`config.mk`:
```
export PLATFORM = asap7
export DESIGN_NAME = audio_mixer
export DESIGN_NICKNAME = d
export VERILOG_FILES = /design/src/rtl/audio_pkg.sv /design/src/rtl/mix_mac.sv /design/src/rtl/audio_mixer.sv
export SDC_FILE = /design/constraint.sdc
export NUM_CORES = 1
export LEC_CHECK = 0
export BUFFER_PORTS_ARGS = -buffer_cell BUFx3_ASAP7_75t_R
export CAP_MARGIN = 10
export CORE_MARGIN = 1.2
export CORE_UTILIZATION = 25
export CORNER = TC
export CTS_CLUSTER_SIZE = 10
export DETAILED_ROUTE_END_ITERATION = 8
export PLACE_DENSITY = 0.39
export SLEW_MARGIN = 40
export SYNTH_ARGS = -nofsm -noshare
export SYNTH_HDL_FRONTEND = slang
export SYNTH_SLANG_ARGS = --single-unit
```
`constraint.sdc`:
```
# times in ps, capacitances in fF
create_clock -name clk -period 1400 [get_ports clk]
set_clock_uncertainty 20 [all_clocks]
set_input_delay 280 -clock clk [delete_from_list [all_inputs] [get_ports clk]]
set_output_delay 280 -clock clk [all_outputs]
set_load 5 [all_outputs]
```
`src/rtl/audio_pkg.sv`:
```
// Shared mixer types and arithmetic helpers: FSM state, accumulator sizing, saturating narrow.
// Combinational only; no latency and no flow control.
package audio_pkg;

  typedef enum logic [1:0] {
    ST_IDLE,
    ST_ACC,
    ST_DONE
  } mix_state_e;

  localparam int SAT_W = 64;

  // Wide enough that NUM_CH full-scale products at maximum gain can never wrap.
  function automatic int acc_width(input int in_w, input int gain_w, input int num_ch);
    return in_w + gain_w + 1 + $clog2(num_ch);
  endfunction

  // Clamp a sign-extended value into the w-bit signed range.
  function automatic logic [SAT_W-1:0] sat_narrow(input logic signed [SAT_W-1:0] v, input int w);
    logic signed [SAT_W-1:0] hi;
    logic signed [SAT_W-1:0] lo;
    hi = (64'sd1 <<< (w - 1)) - 64'sd1;
    lo = -(64'sd1 <<< (w - 1));
    if (v > hi) return hi;
    if (v < lo) return lo;
    return v;
  endfunction

  function automatic logic sat_clips(input logic signed [SAT_W-1:0] v, input int w);
    return (v > ((64'sd1 <<< (w - 1)) - 64'sd1)) || (v < -(64'sd1 <<< (w - 1)));
  endfunction

endpackage

```
`src/rtl/mix_mac.sv`:
```
// One-side signed-sample x unsigned-gain multiply-accumulate; clear wins over enable.
// Accumulator updates on the edge after en; no backpressure.
module mix_mac
  import audio_pkg::*;
#(
  parameter int IN_W   = 16,
  parameter int GAIN_W = 6,
  parameter int ACC_W  = acc_width(16, 6, 4)
) (
  input  logic                    clk,
  input  logic                    rst,
  input  logic                    clr,
  input  logic                    en,
  input  logic signed [IN_W-1:0]  sample,
  input  logic [GAIN_W-1:0]       gain,
  output logic signed [ACC_W-1:0] acc
);

  localparam int PROD_W = IN_W + GAIN_W + 1;

  logic signed [PROD_W-1:0] prod;
  logic signed [ACC_W-1:0]  acc_d;
  logic signed [ACC_W-1:0]  acc_q;

  assign prod = PROD_W'(sample) * PROD_W'($signed({1'b0, gain}));

  always_comb begin
    acc_d = acc_q;
    if (clr) begin
      acc_d = '0;
    end else if (en) begin
      acc_d = acc_q + ACC_W'(prod);
    end
  end

  always_ff @(posedge clk) begin
    if (!rst) acc_q <= '0;
    else      acc_q <= acc_d;
  end

  assign acc = acc_q;

endmodule

```
`src/rtl/audio_mixer.sv`:
```
// N-source stereo mixer: snapshot on next_sample, one MAC per channel per clock, saturate, register.
// out_valid NUM_CH+2 cycles after accept; strobes arriving while busy are dropped and flagged as overrun.
module audio_mixer
  import audio_pkg::*;
#(
  parameter int NUM_CH     = 4,
  parameter int IN_W       = 16,
  parameter int OUT_W      = 24,
  parameter int GAIN_W     = 6,
  parameter int GAIN_SHIFT = 5
) (
  input  logic                     clk,
  input  logic                     rst,
  input  logic                     next_sample,
  input  logic [NUM_CH*IN_W-1:0]   ch_left,
  input  logic [NUM_CH*IN_W-1:0]   ch_right,
  input  logic [NUM_CH*GAIN_W-1:0] ch_gain,
  input  logic [NUM_CH-1:0]        ch_en_left,
  input  logic [NUM_CH-1:0]        ch_en_right,
  input  logic                     flags_clear,
  output logic [OUT_W-1:0]         left_out,
  output logic [OUT_W-1:0]         right_out,
  output logic                     out_valid,
  output logic                     busy,
  output logic                     clip_l,
  output logic                     clip_r,
  output logic                     overrun
);

  localparam int ACC_W = acc_width(IN_W, GAIN_W, NUM_CH);
  localparam int IDX_W = $clog2(NUM_CH);

  mix_state_e                state_q, state_d;
  logic [IDX_W-1:0]          idx_q, idx_d;
  logic [NUM_CH*IN_W-1:0]    snap_l_q, snap_l_d, snap_r_q, snap_r_d;
  logic [NUM_CH*GAIN_W-1:0]  snap_gain_q, snap_gain_d;
  logic [NUM_CH-1:0]         snap_en_l_q, snap_en_l_d, snap_en_r_q, snap_en_r_d;
  logic [OUT_W-1:0]          left_out_q, left_out_d, right_out_q, right_out_d;
  logic                      out_valid_q, out_valid_d, busy_q, busy_d;
  logic                      clip_l_q, clip_l_d, clip_r_q, clip_r_d, overrun_q, overrun_d;

  logic                      mac_clr;
  logic                      mac_en_l, mac_en_r;
  logic signed [IN_W-1:0]    smp_l, smp_r;
  logic [GAIN_W-1:0]         gain_cur;
  logic signed [ACC_W-1:0]   acc_l, acc_r, shr_l, shr_r;

  assign mac_clr  = (state_q == ST_IDLE) && next_sample;
  assign mac_en_l = (state_q == ST_ACC) && snap_en_l_q[idx_q];
  assign mac_en_r = (state_q == ST_ACC) && snap_en_r_q[idx_q];
  assign smp_l    = snap_l_q[idx_q*IN_W +: IN_W];
  assign smp_r    = snap_r_q[idx_q*IN_W +: IN_W];
  assign gain_cur = snap_gain_q[idx_q*GAIN_W +: GAIN_W];

  mix_mac #(.IN_W(IN_W), .GAIN_W(GAIN_W), .ACC_W(ACC_W)) u_mac_l (
    .clk(clk), .rst(rst), .clr(mac_clr), .en(mac_en_l),
    .sample(smp_l), .gain(gain_cur), .acc(acc_l)
  );

  mix_mac #(.IN_W(IN_W), .GAIN_W(GAIN_W), .ACC_W(ACC_W)) u_mac_r (
    .clk(clk), .rst(rst), .clr(mac_clr), .en(mac_en_r),
    .sample(smp_r), .gain(gain_cur), .acc(acc_r)
  );

  // Arithmetic shift floors toward -inf, matching a truncating DAC-side divide.
  assign shr_l = acc_l >>> GAIN_SHIFT;
  assign shr_r = acc_r >>> GAIN_SHIFT;

  always_comb begin
    state_d     = state_q;
    idx_d       = idx_q;
    snap_l_d    = snap_l_q;
    snap_r_d    = snap_r_q;
    snap_gain_d = snap_gain_q;
    snap_en_l_d = snap_en_l_q;
    snap_en_r_d = snap_en_r_q;
    left_out_d  = left_out_q;
    right_out_d = right_out_q;
    out_valid_d = 1'b0;
    busy_d      = busy_q;
    clip_l_d    = clip_l_q & ~flags_clear;
    clip_r_d    = clip_r_q & ~flags_clear;
    overrun_d   = overrun_q & ~flags_clear;

    case (state_q)
      ST_IDLE: begin
        if (next_sample) begin
          snap_l_d    = ch_left;
          snap_r_d    = ch_right;
          snap_gain_d = ch_gain;
          snap_en_l_d = ch_en_left;
          snap_en_r_d = ch_en_right;
          idx_d       = '0;
          busy_d      = 1'b1;
          state_d     = ST_ACC;
        end
      end
      ST_ACC: begin
        if (next_sample) overrun_d = 1'b1;
        idx_d = idx_q + 1'b1;
        if (idx_q == IDX_W'(NUM_CH - 1)) state_d = ST_DONE;
      end
      ST_DONE: begin
        if (next_sample) overrun_d = 1'b1;
        left_out_d  = OUT_W'(sat_narrow(SAT_W'(shr_l), IN_W)) << (OUT_W - IN_W);
        right_out_d = OUT_W'(sat_narrow(SAT_W'(shr_r), IN_W)) << (OUT_W - IN_W);
        if (sat_clips(SAT_W'(shr_l), IN_W)) clip_l_d = 1'b1;
        if (sat_clips(SAT_W'(shr_r), IN_W)) clip_r_d = 1'b1;
        out_valid_d = 1'b1;
        busy_d      = 1'b0;
        state_d     = ST_IDLE;
      end
      default: state_d = ST_IDLE;
    endcase
  end

  always_ff @(posedge clk) begin
    if (!rst) begin
      state_q     <= ST_IDLE;
      idx_q       <= '0;
      snap_l_q    <= '0;
      snap_r_q    <= '0;
      snap_gain_q <= '0;
      snap_en_l_q <= '0;
      snap_en_r_q <= '0;
      left_out_q  <= '0;
      right_out_q <= '0;
      out_valid_q <= 1'b0;
      busy_q      <= 1'b0;
      clip_l_q    <= 1'b0;
      clip_r_q    <= 1'b0;
      overrun_q   <= 1'b0;
    end else begin
      state_q     <= state_d;
      idx_q       <= idx_d;
      snap_l_q    <= snap_l_d;
      snap_r_q    <= snap_r_d;
      snap_gain_q <= snap_gain_d;
      snap_en_l_q <= snap_en_l_d;
      snap_en_r_q <= snap_en_r_d;
      left_out_q  <= left_out_d;
      right_out_q <= right_out_d;
      out_valid_q <= out_valid_d;
      busy_q      <= busy_d;
      clip_l_q    <= clip_l_d;
      clip_r_q    <= clip_r_d;
      overrun_q   <= overrun_d;
    end
  end

  assign left_out  = left_out_q;
  assign right_out = right_out_q;
  assign out_valid = out_valid_q;
  assign busy      = busy_q;
  assign clip_l    = clip_l_q;
  assign clip_r    = clip_r_q;
  assign overrun   = overrun_q;

endmodule

```
# Word-level counts from Yosys, hierarchy flattened
# Cells that the tools add are included.
# totals
reg_bits	251
word_cells	90
out_inout_bits	53
inputBits	164
# op_classes
muxes	36
n_lt_le_gt_ge	5
n_eq_ne	5
n_mul	3
n_bitwise	5
shift	3
addsub	3
reduce_logical	14
# ops
operator	count
2-to-1 mux 16 bit	8
indexed part select 64 x 7 -> 16 bit	2
adder 25 x 23 -> 25 bit	2
multiplier 16 x 7 -> 23 bit	2
greater-than comparator 20 x 16 -> 1 bit (second input constant)	2
less-than comparator 20 x 16 -> 1 bit (second input constant)	2
indexed part select 24 x 6 -> 6 bit	1
2-to-1 mux 1 bit	20
case mux 2 bit (2 select lines)	2
AND reduction 2 bit	4
2-to-1 mux 2 bit	3
binary-select mux 1 bit (select 2 bit)	2
equality test 2 bit (second input constant)	2
multiplier 2 x 2 -> 4 bit (second input constant)	1
nonzero test 2 bit	2
OR reduction 2 bit	2
AND 1 bit	3
logical AND 1 bit	3
less-than comparator 2 x 3 -> 1 bit (second input constant)	1
adder 2 x 1 -> 2 bit (second input constant)	1
equality test 2 x 1 -> 1 bit (second input constant)	1
logical NOT 2 bit	1
logical OR 1 bit	2
!= test 2 x 1 -> 1 bit (second input constant)	1
3 further kinds	4

# Depth between registers and ports, before layout
# Gate-level depths: netlist of the first run.
# depth
ltp_word	7
depth_mapped	30
mapped_depth_nobuf	26

# By module
# From an unflattened synthesis of the first run, not the netlist that was laid out.
# unflattened
hier_cells	2254
area_unflattened_um2	285.476
# modules_own_cells
module	n_inst	seq_area_each_um2	cells_each	area_per_inst_um2
audio_mixer	1	58.612	1011	134.253
mix_mac (u_mac_r)	1	7.290	623	76.458
mix_mac (u_mac_l)	1	7.290	620	74.766

# Worst setup path after synthesis of the first run
# Ideal clock, no wire load.
# synth_timing
kind	register -> register
startpoint	register idx_q[1]
endpoint	register u_mac_r.acc_q[23] (netlist: u_mac_r.acc[23])
n_path_buf	6
synth_period_minus_slack_ps	1065.6
stages_incl_launch_ff	27
setup_slack_ps	334.4
t_arrival_ps	1025.5
setup_time_ps	20.1
required_time_ps	1359.9
cell_sequence	DFFHQNx1 -> BUFx12f -> BUFx3 -> BUFx2 -> BUFx2 -> BUFx2 -> BUFx2 -> NAND2x1 -> OA211x2 -> AO21x1 -> NAND2x1 -> FAx1 -> FAx1 -> FAx1 -> FAx1 -> OR2x2 -> MAJx2 -> MAJx2 -> MAJx2 -> OA31x2 -> OR4x1 -> AO22x1 -> AO21x1 -> MAJx2 -> MAJx2 -> XNOR2x2 -> OA211x2
# synth_between
elab_chain_len	4
elab_cells_between_ends	8
classes_between	1 x add/sub; 2 x mul; 2 x shift; 2 x mux; 1 x reduce/logical
# synth_lines
element	line_no	rtl
start: declaration	audio_mixer.sv:34	logic [IDX_W-1:0] idx_q, idx_d;
start signal: assignment	audio_mixer.sv:135	idx_q <= idx_d;
multiplier 2 x 2 -> 4 bit	audio_mixer.sv:53	assign gain_cur = snap_gain_q[idx_q*GAIN_W +: GAIN_W];
indexed part select 24 x 6 -> 6 bit	audio_mixer.sv:53	
multiplier 16 x 7 -> 23 bit	mix_mac.sv:25	assign prod = PROD_W'(sample) * PROD_W'($signed({1'b0, gain}));
adder 25 x 23 -> 25 bit	mix_mac.sv:32	acc_d = acc_q + ACC_W'(prod);
end signal: assignment	mix_mac.sv:37	if (!rst) acc_q <= '0;
end signal: assignment	mix_mac.sv:38	else acc_q <= acc_d;
end: declaration	mix_mac.sv:23	logic signed [ACC_W-1:0] acc_q;
# Several ways; a longest one is shown, not always the timed one. The select of a mux whose other input is x is not followed.
# A chain may end at the register's enable or synchronous reset.

# Worst setup path in the final report of the first run
# Same ends and word-level chain as after synthesis.

==> results.txt, run 1 <==
* Hold Vio Cnt, Final: 0
- Fill cells in the final layout number 5,010.
- Dividing the detail-routed wire length by the instance count gives 2.78 µm.
- Minimum hold slack: 31.5 ps
* Post-synth top area cell: DFFHQNx1_ASAP7_75t_R
- Post-route cell area: 304 µm²
- Top cell type's share of synthesized area: 26.8%
- Highest net fanout along the worst path: 35
* Post-synthesis instance area: 273 µm²
* Yosys Warn Count: 1
- Area of the die: 1260 µm²
- After legalization and detailed placement, the total HPWL measured 5.48 mm.
- Buffers added to address setup during post-CTS repair amount to 0.
- Synthesized area divided by synthesized cell count: 0.128 µm²
- Counting every sink on the clock net gives 251.
- The detail route stage leaves a number of antenna-violating nets equal to 0.
* Family with the most delay on the worst path: adder cells
- After detailed routing, the number of remaining DRC violations is 0.
* Setup repair after global routing missed its margin: no
* Number of detailed-route iterations in the first pass: 4
- Library cell contributing the largest single delay on the critical path: FAx1_ASAP7_75t_R
- Max stage delay on crit path: 132 ps
* Power per cell area: 2450 nW/µm²
- Final layout net count: 2,577
- Summing all placed instances gives a cell area of 292 µm².
- Maximum capacitance violations: 0
* Port Buffer Count: 200
- The run finished with clean final reports.
- Die height: 35.4 µm
- For the pin with the worst max-slew slack, the measured transition is 185 ps.
- In this run, post-CTS repair resized a total of 0 instances.
- Syn-to-layout area delta: 11.5%
* Maximum number of buffers from clock root to sink: 3
- Later-pin clock latency in the skew report: 108 ps
* Fraction of M4 tracks used by global routing: 1.91%
- The synthesized design contains 251 register bits.
- The analysis attributes to cell leakage a power of 290 nW.
- Entering global routing, the biggest net connects 108 pins.
- H-tree depth reported by CTS: 1
- Leading post-synthesis cells by cell area: DFFHQNx1_ASAP7_75t_R, FAx1_ASAP7_75t_R, NAND2x1_ASAP7_75t_R, OA211x2_ASAP7_75t_R, XNOR2x2_ASAP7_75t_R
* Type of the setup path with the least slack: reg -> reg
- For this configuration, the core starts out at a cell density of 25.3%.
- Cells fill 28.2% of the core in the end.
- Clock-pin slew was measured on the worst setup and hold paths at 12 ps.
- Min cycle time layout: 1133 ps
- Die X-Extent: 35.4 µm
- Walking the worst path, the cells encountered are INVx2, BUFx3, OAI21x1, AO21x1, AND2x2, INVx1, FAx1, INVx1, FAx1, FAx1, XOR2x2, NAND2x1, OA21x2, OA211x2, AO22x1, AO21x1, MAJx2, MAJx2, XNOR2x2, OA211x2.
- CTS Hold Buffers Added: 0
* Timing-limited maximum frequency: 0.883 GHz
- The final count of pins violating max slew came to 0.
- Required time worst endpoint: 1464 ps
* Via count of the first global-routing pass: 17,300
* Post-Synthesis Cells: 2,128
* Number of vias per cell after detailed routing: 7.22
* Synth unique cells: 38
* TNS Setup: 0 ps
* Number of CTS-inserted buffers: 29
- 0 antenna diodes ended up in the layout.
* Final count of negative-setup-slack endpoints: 0
- Most utilized layer in the global route result: M2
* Number of DRC violations after detailed-routing iteration 0: 369
- The worst setup path is launched from a flip-flop.
* First-pass GRT wire length: 10.6 mm
- Crit path DAT: 1197 ps
- GR Layer Usage M2: 16.8%
- Global routing finished with a remaining overflow of 0.
- The routed layout has 18,500 vias.
* Nature of the critical path endpoint: flip-flop
- Measured against its own limit, the worst slew margin works out to 42.1%.
- The routed design has 7.11 mm of wire.
- Across every metal layer, demand over resource in global routing totals 6.72%.
- The floorplan has 121 rows.
- Std-Cell Core Area: 1080 µm²
- Num ports: 217
- Cell repeated most along the worst path: FAx1_ASAP7_75t_R
- Clock tree from TritonCTS: done
- Sequential fraction of the synthesis area: 26.8%
- Of the available clock period, the critical path in the final layout requires 80.9%.
- Min-delay worst type: reg -> reg
* Peak ir drop on the vdd network: 1200 µV
* Cell chosen for the clock root: BUFx8_ASAP7_75t_R
- Global-route track usage on M3: 12.9%
- Final weighted congestion in routability-driven placement: 0.541
* Proportion of layout cells with a drive suffix above 1: 43.8%
* Total buffers and inverters traversed by the critical path: 4
==> synth_stat cells <==
master / instances
OR2x2_ASAP7_75t_R: 78
BUFx2_ASAP7_75t_R: 156
OA211x2_ASAP7_75t_R: 256
AND3x1_ASAP7_75t_R: 36
BUFx3_ASAP7_75t_R: 3
XOR2x1_ASAP7_75t_R: 1
INVx1_ASAP7_75t_R: 187
NAND3x1_ASAP7_75t_R: 2
AOI211x1_ASAP7_75t_R: 3
OAI21x1_ASAP7_75t_R: 79
AOI21x1_ASAP7_75t_R: 15
AO21x1_ASAP7_75t_R: 88
NAND2x1_ASAP7_75t_R: 363
XOR2x2_ASAP7_75t_R: 55
FAx1_ASAP7_75t_R: 172
INVx2_ASAP7_75t_R: 1
OR3x1_ASAP7_75t_R: 15
OR4x1_ASAP7_75t_R: 7
XNOR2x2_ASAP7_75t_R: 89
BUFx12f_ASAP7_75t_R: 2
AOI221x1_ASAP7_75t_R: 1
OA31x2_ASAP7_75t_R: 4
DFFHQNx1_ASAP7_75t_R: 251
XNOR2x1_ASAP7_75t_R: 3
AND4x1_ASAP7_75t_R: 5
AO221x1_ASAP7_75t_R: 1
AO21x2_ASAP7_75t_R: 1
NOR2x1_ASAP7_75t_R: 15
AND4x2_ASAP7_75t_R: 1
AO31x2_ASAP7_75t_R: 1
OAI22x1_ASAP7_75t_R: 5
NOR3x1_ASAP7_75t_R: 2
OA21x2_ASAP7_75t_R: 42
TIELOx1_ASAP7_75t_R: 1
AO22x1_ASAP7_75t_R: 2
MAJx2_ASAP7_75t_R: 46
AND2x4_ASAP7_75t_R: 1
AND2x2_ASAP7_75t_R: 138
==> cells in the final DEF (no fill, tap or decap), drive strengths merged, types with 79 or more instances in the layout <==
master	synthesis	final
NAND2	363	363
AND2	139	139
AO21	89	89
XNOR2	92	92
INV	188	188
DFFHQN	251	251
OAI21	79	79
FA	172	172
BUF	161	270
OA211	256	256
==> area by class of cell <==
cell class                      instances  area [µm²]  share of cell area, %
Tap cell                              303        8.84                   2.90
Multi-Input combinational cell       1527         179                   58.9
Clock buffer                           42        9.81                   3.22
Sequential cell                       251        73.2                   24.1
Tie cell                               16       0.700                  0.230
Clock inverter                          2       0.758                  0.249
Inverter                              188        8.24                   2.71
Timing Repair Buffer                  228        23.4                   7.69
==> metal layers <==
layer,wire [µm],share of wire (%)
M2,3180,45
M3,3290,46
M4,463,6.5
M5,177,2.5
M6,0,0
M7,0,0
==> path summary, 6_finish.rpt <==
kind | start | endpoint | slack (ps) | cells after the start
worst max-delay path | idx_q[1]$_SDFFE_PN0P_ | u_mac_r.acc[23]$_SDFFE_PP0P_ | 267 | 20
worst min-delay path | right_out[17]$_SDFFE_PN0P_ | right_out[17]$_SDFFE_PN0P_ | 31 | 1
worst max register to register | idx_q[1]$_SDFFE_PN0P_ | u_mac_r.acc[23]$_SDFFE_PP0P_ | 267 | 20
worst min register to register | right_out[17]$_SDFFE_PN0P_ | right_out[17]$_SDFFE_PN0P_ | 31 | 1
==> per-stage QoR <==
stage	setup WS, ps	total power, mW	cells
finish	267	0.745	2557
global route	212	0.774	2557
CTS	215	0.751	2549
detailed placement	216	0.509	2505
floorplan	334	0.475	2143
global placement	226	0.507	2499
==> state kept, by name, indices dropped and copies added (netlist names) <==
register and cells:
snap_r_q 64, out_valid 1, overrun 1, u_mac_r.acc 25
clip_r 1, right_out 16, u_mac_l.acc 25, clip_l 1
snap_gain_q 24, snap_l_q 64, idx_q 2, snap_en_l_q 4
snap_en_r_q 4, busy 1, state_q 2, left_out 16
==> cell families after synthesis <==
group	synth area share, %
compound gates	20.5
xor+xnor	8.72
fa+ha+maj	15.1
buf+inv	7.47
flops	26.8
other cells	0.0160
simple gates	21.4
==> power by group <==
part / leakage, nW / switching [mW] / internal [mW]
clock: 15.5 / 0.0955 / 0.145
combinational: 218 / 0.140 / 0.120
sequential: 56.3 / 0.0120 / 0.231
Note: power is estimated with default switching activity, not from simulation.
==> inputs of run 2 (changes only) <==
--- a/config.mk
+++ b/config.mk
@@ -5,6 +5,7 @@
 export SDC_FILE = /design/constraint.sdc
 export NUM_CORES = 1
 export LEC_CHECK = 0
+export ABC_AREA = 1
 export BUFFER_PORTS_ARGS = -buffer_cell BUFx3_ASAP7_75t_R
 export CAP_MARGIN = 10
 export CORE_MARGIN = 1.2
==> constraint.sdc (replaced) <==
# times in ps, capacitances in fF
create_clock -name clk -period 1130 [get_ports clk]
set_clock_uncertainty 20 [all_clocks]
set_input_delay 226 -clock clk [delete_from_list [all_inputs] [get_ports clk]]
set_output_delay 226 -clock clk [all_outputs]
set_load 5 [all_outputs]
==> results.txt, run 2 <==
* Antenna Cells: 0 (unchanged)
* Post-synthesis instance area: 276 µm² (was 273 µm²)
- Total congestion overflow: 0 (unchanged)
* Number of rows in the core area: 122 (was 121)
- Setup repair after global routing missed its margin: no (unchanged)
- CTS Hold Buffers Added: 0 (unchanged)
- Power per cell area: 3270 nW/µm² (was 2450 nW/µm²)
- Maximum number of buffers from clock root to sink: 3 (unchanged)
* Detailed-route wire length: 7.65 mm (was 7.11 mm)
- The async set-or-reset flop fraction in the synthesized netlist came to 0% (unchanged).
- The number of CTS-inserted buffers was 29 (unchanged).
- The area added between synthesis and finish is 11.5% (about the same).
- Required time worst endpoint: 1193 ps (was 1464 ps)
- Area of the die: 1270 µm² (was 1260 µm²)
- The register area was 73.2 µm² (unchanged).
- The post-synthesis cell count came to 2,231 (was 2,128).
* Leading post-synthesis cells by cell area: DFFHQNx1_ASAP7_75t_R, FAx1_ASAP7_75t_R, OA21x2_ASAP7_75t_R, AO21x1_ASAP7_75t_R, NAND2x1_ASAP7_75t_R (was DFFHQNx1_ASAP7_75t_R, FAx1_ASAP7_75t_R, NAND2x1_ASAP7_75t_R, OA211x2_ASAP7_75t_R, XNOR2x2_ASAP7_75t_R)
- Detail-routed net length per standard cell: 2.86 µm (was 2.78 µm)
- The measured slew at the worst slew-check pin is 178 ps (was 185 ps).
* Sequential fraction of the synthesis area: 26.5% (was 26.8%)
- GR Layer Usage M2: 18.3% (was 16.8%)
- Type of the setup path with the least slack: reg -> reg (unchanged)
- The number of different library cells in the post-synthesis netlist is 40 (was 38).
- The reported net switching power came to 0.353 mW (was 0.247 mW).
* TNS Setup: 0 ps (unchanged)
- The cell taking the most area after synthesis is DFFHQNx1_ASAP7_75t_R (unchanged).
* Min-delay worst type: reg -> reg (unchanged)
- The cell at the slowest stage of the critical path is DFFHQNx2_ASAP7_75t_R (was FAx1_ASAP7_75t_R).
- Critical path startpoint category: flip-flop (unchanged)
* Family with the most delay on the worst path: adder cells (unchanged)
* Share of power burned in registers: 29.8% (was 32.7%)
- Cells along the critical path: INVx3, OAI21x1, NOR2x1, NOR2x1, BUFx3, AND2x2, FAx1, INVx1, FAx1, FAx1, FAx1, XOR2x2, AO21x1, AO21x1, AO21x1, AO21x1, AO21x1, AO21x1, AOI21x1, XOR2x2, AOI21x1 (was INVx2, BUFx3, OAI21x1, AO21x1, AND2x2, INVx1, FAx1, INVx1, FAx1, FAx1, XOR2x2, NAND2x1, OA21x2, OA211x2, AO22x1, AO21x1, MAJx2, MAJx2, XNOR2x2, OA211x2).
- The cell repeated most along the worst path is AO21x1_ASAP7_75t_R (was FAx1_ASAP7_75t_R).
- The register bit count reported by yosys came to 251 (unchanged).
- The number of remaining DRC errors came to 0 (unchanged).
- The post-route standard cell area excluding fillers came to 308 µm² (was 304 µm²).
- Final count of negative-setup-slack endpoints: 0 (unchanged)
- The final weighted congestion in routability-driven placement was 0.556 (was 0.541).
* Cells resized by post-CTS repair: 0 (unchanged)
* Via count of the first global-routing pass: 18,200 (was 17,300)
- The wire length of the first global-routing pass was 11.3 mm (was 10.6 mm).
* Top cell type's share of synthesized area: 26.5% (was 26.8%)
- Dpl hpwl: 5.93 mm (was 5.48 mm)
- Hold Vio Cnt, Final: 0 (unchanged)
* Fraction of M4 tracks used by global routing: 2.05% (was 1.91%)
* Most common cell after layout, fill and taps aside: INVx1_ASAP7_75t_R (was NAND2x1_ASAP7_75t_R)
- The number of fill cells is 5,088 (was 5,010).
* Min cycle time layout: 991 ps (was 1133 ps)
- Nature of the critical path endpoint: flip-flop (unchanged)
- Clock tree from TritonCTS: done (unchanged)
- The portion of total power attributed to the clock network was 29.9% (was 32.3%).
- The most common flop cell mapped by yosys is DFFHQNx1_ASAP7_75t_R (unchanged).
- Crit path DAT: 1054 ps (was 1197 ps)
- The global-route layer with the greatest usage was M2 (unchanged).
* Peak ir drop on the vdd network: 1400 µV (was 1200 µV)
- Commonest non-fill, non-tap cells in the layout: INVx1_ASAP7_75t_R, DFFHQNx1_ASAP7_75t_R, OA21x2_ASAP7_75t_R, AO21x1_ASAP7_75t_R, BUFx3_ASAP7_75t_R (was NAND2x1_ASAP7_75t_R, OA211x2_ASAP7_75t_R, DFFHQNx1_ASAP7_75t_R, BUFx3_ASAP7_75t_R, INVx1_ASAP7_75t_R).
* Total buffers and inverters traversed by the critical path: 3 (was 4)
* Clock transition at the register clock pins on the worst setup and hold paths after CTS: 13 ps (was 12 ps)
- The clock latency at the later pin of the worst-skew pair came to 105 ps (was 108 ps).
- Antenna-violating nets left: 0 (unchanged)
- The slack of the worst reg-to-reg path was 139 ps (was 267 ps).
- Max stage delay on crit path: 88 ps (was 132 ps)
* Global router's overall resource usage: 7.20% (was 6.72%)
- Port Buffer Count: 200 (unchanged)
- The M3 global-route usage was 13.6% (was 12.9%).
- Switching Fraction: 35.2% (was 33.2%)
- The number of warnings printed during yosys synthesis was 1 (unchanged).
- Timing-limited maximum frequency: 1.01 GHz (was 0.883 GHz)
- The ratio of routed vias to standard cells is 7.20 (was 7.22).
- Outcome: finished, final reports clean (unchanged).
- The fraction of layout instances using a drive strength above 1 was 37.7% (was 43.8%).
- Combinational power share: 40.3% (was 35.0%)
- Static power due to leakage: 285 nW (was 290 nW)
- Part of the cycle the worst path needs: 87.7% (was 80.9%)
* Area occupied by multi-input gates: 179 µm² (about the same)
* Maximum capacitance violations: 0 (unchanged)
* Number of placed cells counting well taps: 2,627 (was 2,505)
- The horizontal die dimension came to 35.6 µm (was 35.4 µm).
- Placed cell area: 296 µm² (was 292 µm²)
* Count of buffers added by post-CTS timing repair for setup: 0 (unchanged)
- The pin count of the biggest net entering global routing was 63 (was 108).
* Die height: 35.6 µm (was 35.4 µm)
- The overall via count from detail_route is 19,300 (was 18,500).
* Int Pwr: 0.651 mW (was 0.497 mW)
- The number of standard cells in the layout, taps in and fillers out was 2,677 (was 2,557).
- The net count reported at finish is 2,694 (was 2,577).
* Number of DRC violations after detailed-routing iteration 0: 404 (was 369)
- Synthesized area divided by synthesized cell count: 0.124 µm² (was 0.128 µm²)
- Registers with the highest flip-flop counts: snap_l_q: 64 flops, snap_r_q: 64 flops (unchanged)
* Num ports: 217 (unchanged)
- The remaining max-slew budget at the tightest pin came to 44.3% (was 42.1%).
- Commonest cells in the synthesized netlist: INVx1_ASAP7_75t_R, DFFHQNx1_ASAP7_75t_R, OA21x2_ASAP7_75t_R (was NAND2x1_ASAP7_75t_R, OA211x2_ASAP7_75t_R, DFFHQNx1_ASAP7_75t_R)
- The first-pass iteration count of the detailed router came to 4 (unchanged).
- Starting density of the core: 25.3% (about the same)
- The largest driver fanout on the critical path came to 41 (was 35).
- The clock tree root buffer cell was BUFx8_ASAP7_75t_R (unchanged).
- Max Slew Vio Count: 0 (unchanged)
* Total clock sinks: 251 (unchanged)
- The H-tree depth came to 1 (unchanged).
* Std-Cell Core Area: 1090 µm² (was 1080 µm²)
* Most instantiated library cell after synthesis: INVx1_ASAP7_75t_R (was NAND2x1_ASAP7_75t_R)
[run 2: changes by cell type after synthesis, moves of 42 or more]
cell	delta
XOR2x2_ASAP7_75t_R	+52
AOI21x1_ASAP7_75t_R	+61
INVx1_ASAP7_75t_R	+77
XNOR2x2_ASAP7_75t_R	-59
OR2x2_ASAP7_75t_R	-76
NOR2x1_ASAP7_75t_R	+119
OA21x2_ASAP7_75t_R	+206
OA211x2_ASAP7_75t_R	-196
OAI21x1_ASAP7_75t_R	-53
MAJx2_ASAP7_75t_R	-42
NAND2x1_ASAP7_75t_R	-156
AO21x1_ASAP7_75t_R	+151
[run 2: kinds of logic after synthesis]
kind of cell,synth area share [%]
DFF,26.5
buffers and inverters,8.42
other,0.0159
and+or+nand+nor,17.7
xor gates and xnor gates,8.22
adders and majority gates,12.9
AOI/OAI and AO/OA,26.2
[run 2: worst reg2reg max path: stages (launching register included)]
cell and delay (ps):
DFFHQNx2_ASAP7_75t_R 88, INVx3_ASAP7_75t_R 70, OAI21x1_ASAP7_75t_R 40, NOR2x1_ASAP7_75t_R 18
NOR2x1_ASAP7_75t_R 60, BUFx3_ASAP7_75t_R 67, AND2x2_ASAP7_75t_R 36, FAx1_ASAP7_75t_R 49
INVx1_ASAP7_75t_R 21, FAx1_ASAP7_75t_R 72, FAx1_ASAP7_75t_R 83, FAx1_ASAP7_75t_R 85
XOR2x2_ASAP7_75t_R 45, AO21x1_ASAP7_75t_R 24, AO21x1_ASAP7_75t_R 26, AO21x1_ASAP7_75t_R 27
AO21x1_ASAP7_75t_R 30, AO21x1_ASAP7_75t_R 28, AO21x1_ASAP7_75t_R 28, AOI21x1_ASAP7_75t_R 15
XOR2x2_ASAP7_75t_R 29, AOI21x1_ASAP7_75t_R 12
[run 2: layout make-up]
type / count / area share (%)
clock buffer: 42 / 3.19
clock inverter: 2 / 0.247
inverter: 269 / 3.89
multi-input combinational: 1564 / 58.3
sequential: 251 / 23.8
tap: 306 / 2.90
tie: 16 / 0.228
timing repair buffer: 227 / 7.43
[run 2: per-layer routing]
metal | vias up | wire, µm
M7 | - | 0
M6 | 0 | 0
M5 | 0 | 170
M4 | 146 | 537
M3 | 847 | 3470
M2 | 11200 | 3470
M1 | 7083 | -
[run 2: worst paths after layout]
check                                                 from                            to  depth (start not counted)
worst min register to register  right_out[22]$_SDFFE_PN0P_    right_out[22]$_SDFFE_PN0P_                          2
worst max-delay path                 idx_q[1]$_SDFFE_PN0P_  u_mac_l.acc[21]$_SDFFE_PP0P_                         21
worst min-delay path            right_out[22]$_SDFFE_PN0P_    right_out[22]$_SDFFE_PN0P_                          2
worst max register to register       idx_q[1]$_SDFFE_PN0P_  u_mac_l.acc[21]$_SDFFE_PP0P_                         21
[run 2: power groups by stage]
| stage | sequential, mW | combinational, mW | clock [mW] |
|---|---|---|---|
| after floorplan | 0.303 | 0.356 | 0 |
| after global placement | 0.306 | 0.403 | 0 |
| after detailed placement | 0.306 | 0.407 | 0 |
| after CTS | 0.299 | 0.408 | 0.307 |
| after global routing | 0.300 | 0.428 | 0.318 |
| final | 0.299 | 0.405 | 0.300 |
[run 2: stage by stage]
step | setup slack (ps) | power (mW) | hold WS [ps] | util (%)
finish | 139 | 1.00 | 43.1 | 28.2
global route | 88.1 | 1.05 | 45.3 | 28.2
CTS | 127 | 1.01 | 43.8 | 28.0
detailed placement | 137 | 0.713 | 43.7 | 27.1
global placement | 136 | 0.709 | 42.9 | 26.9
floorplan | 158 | 0.659 | 39.7 | -
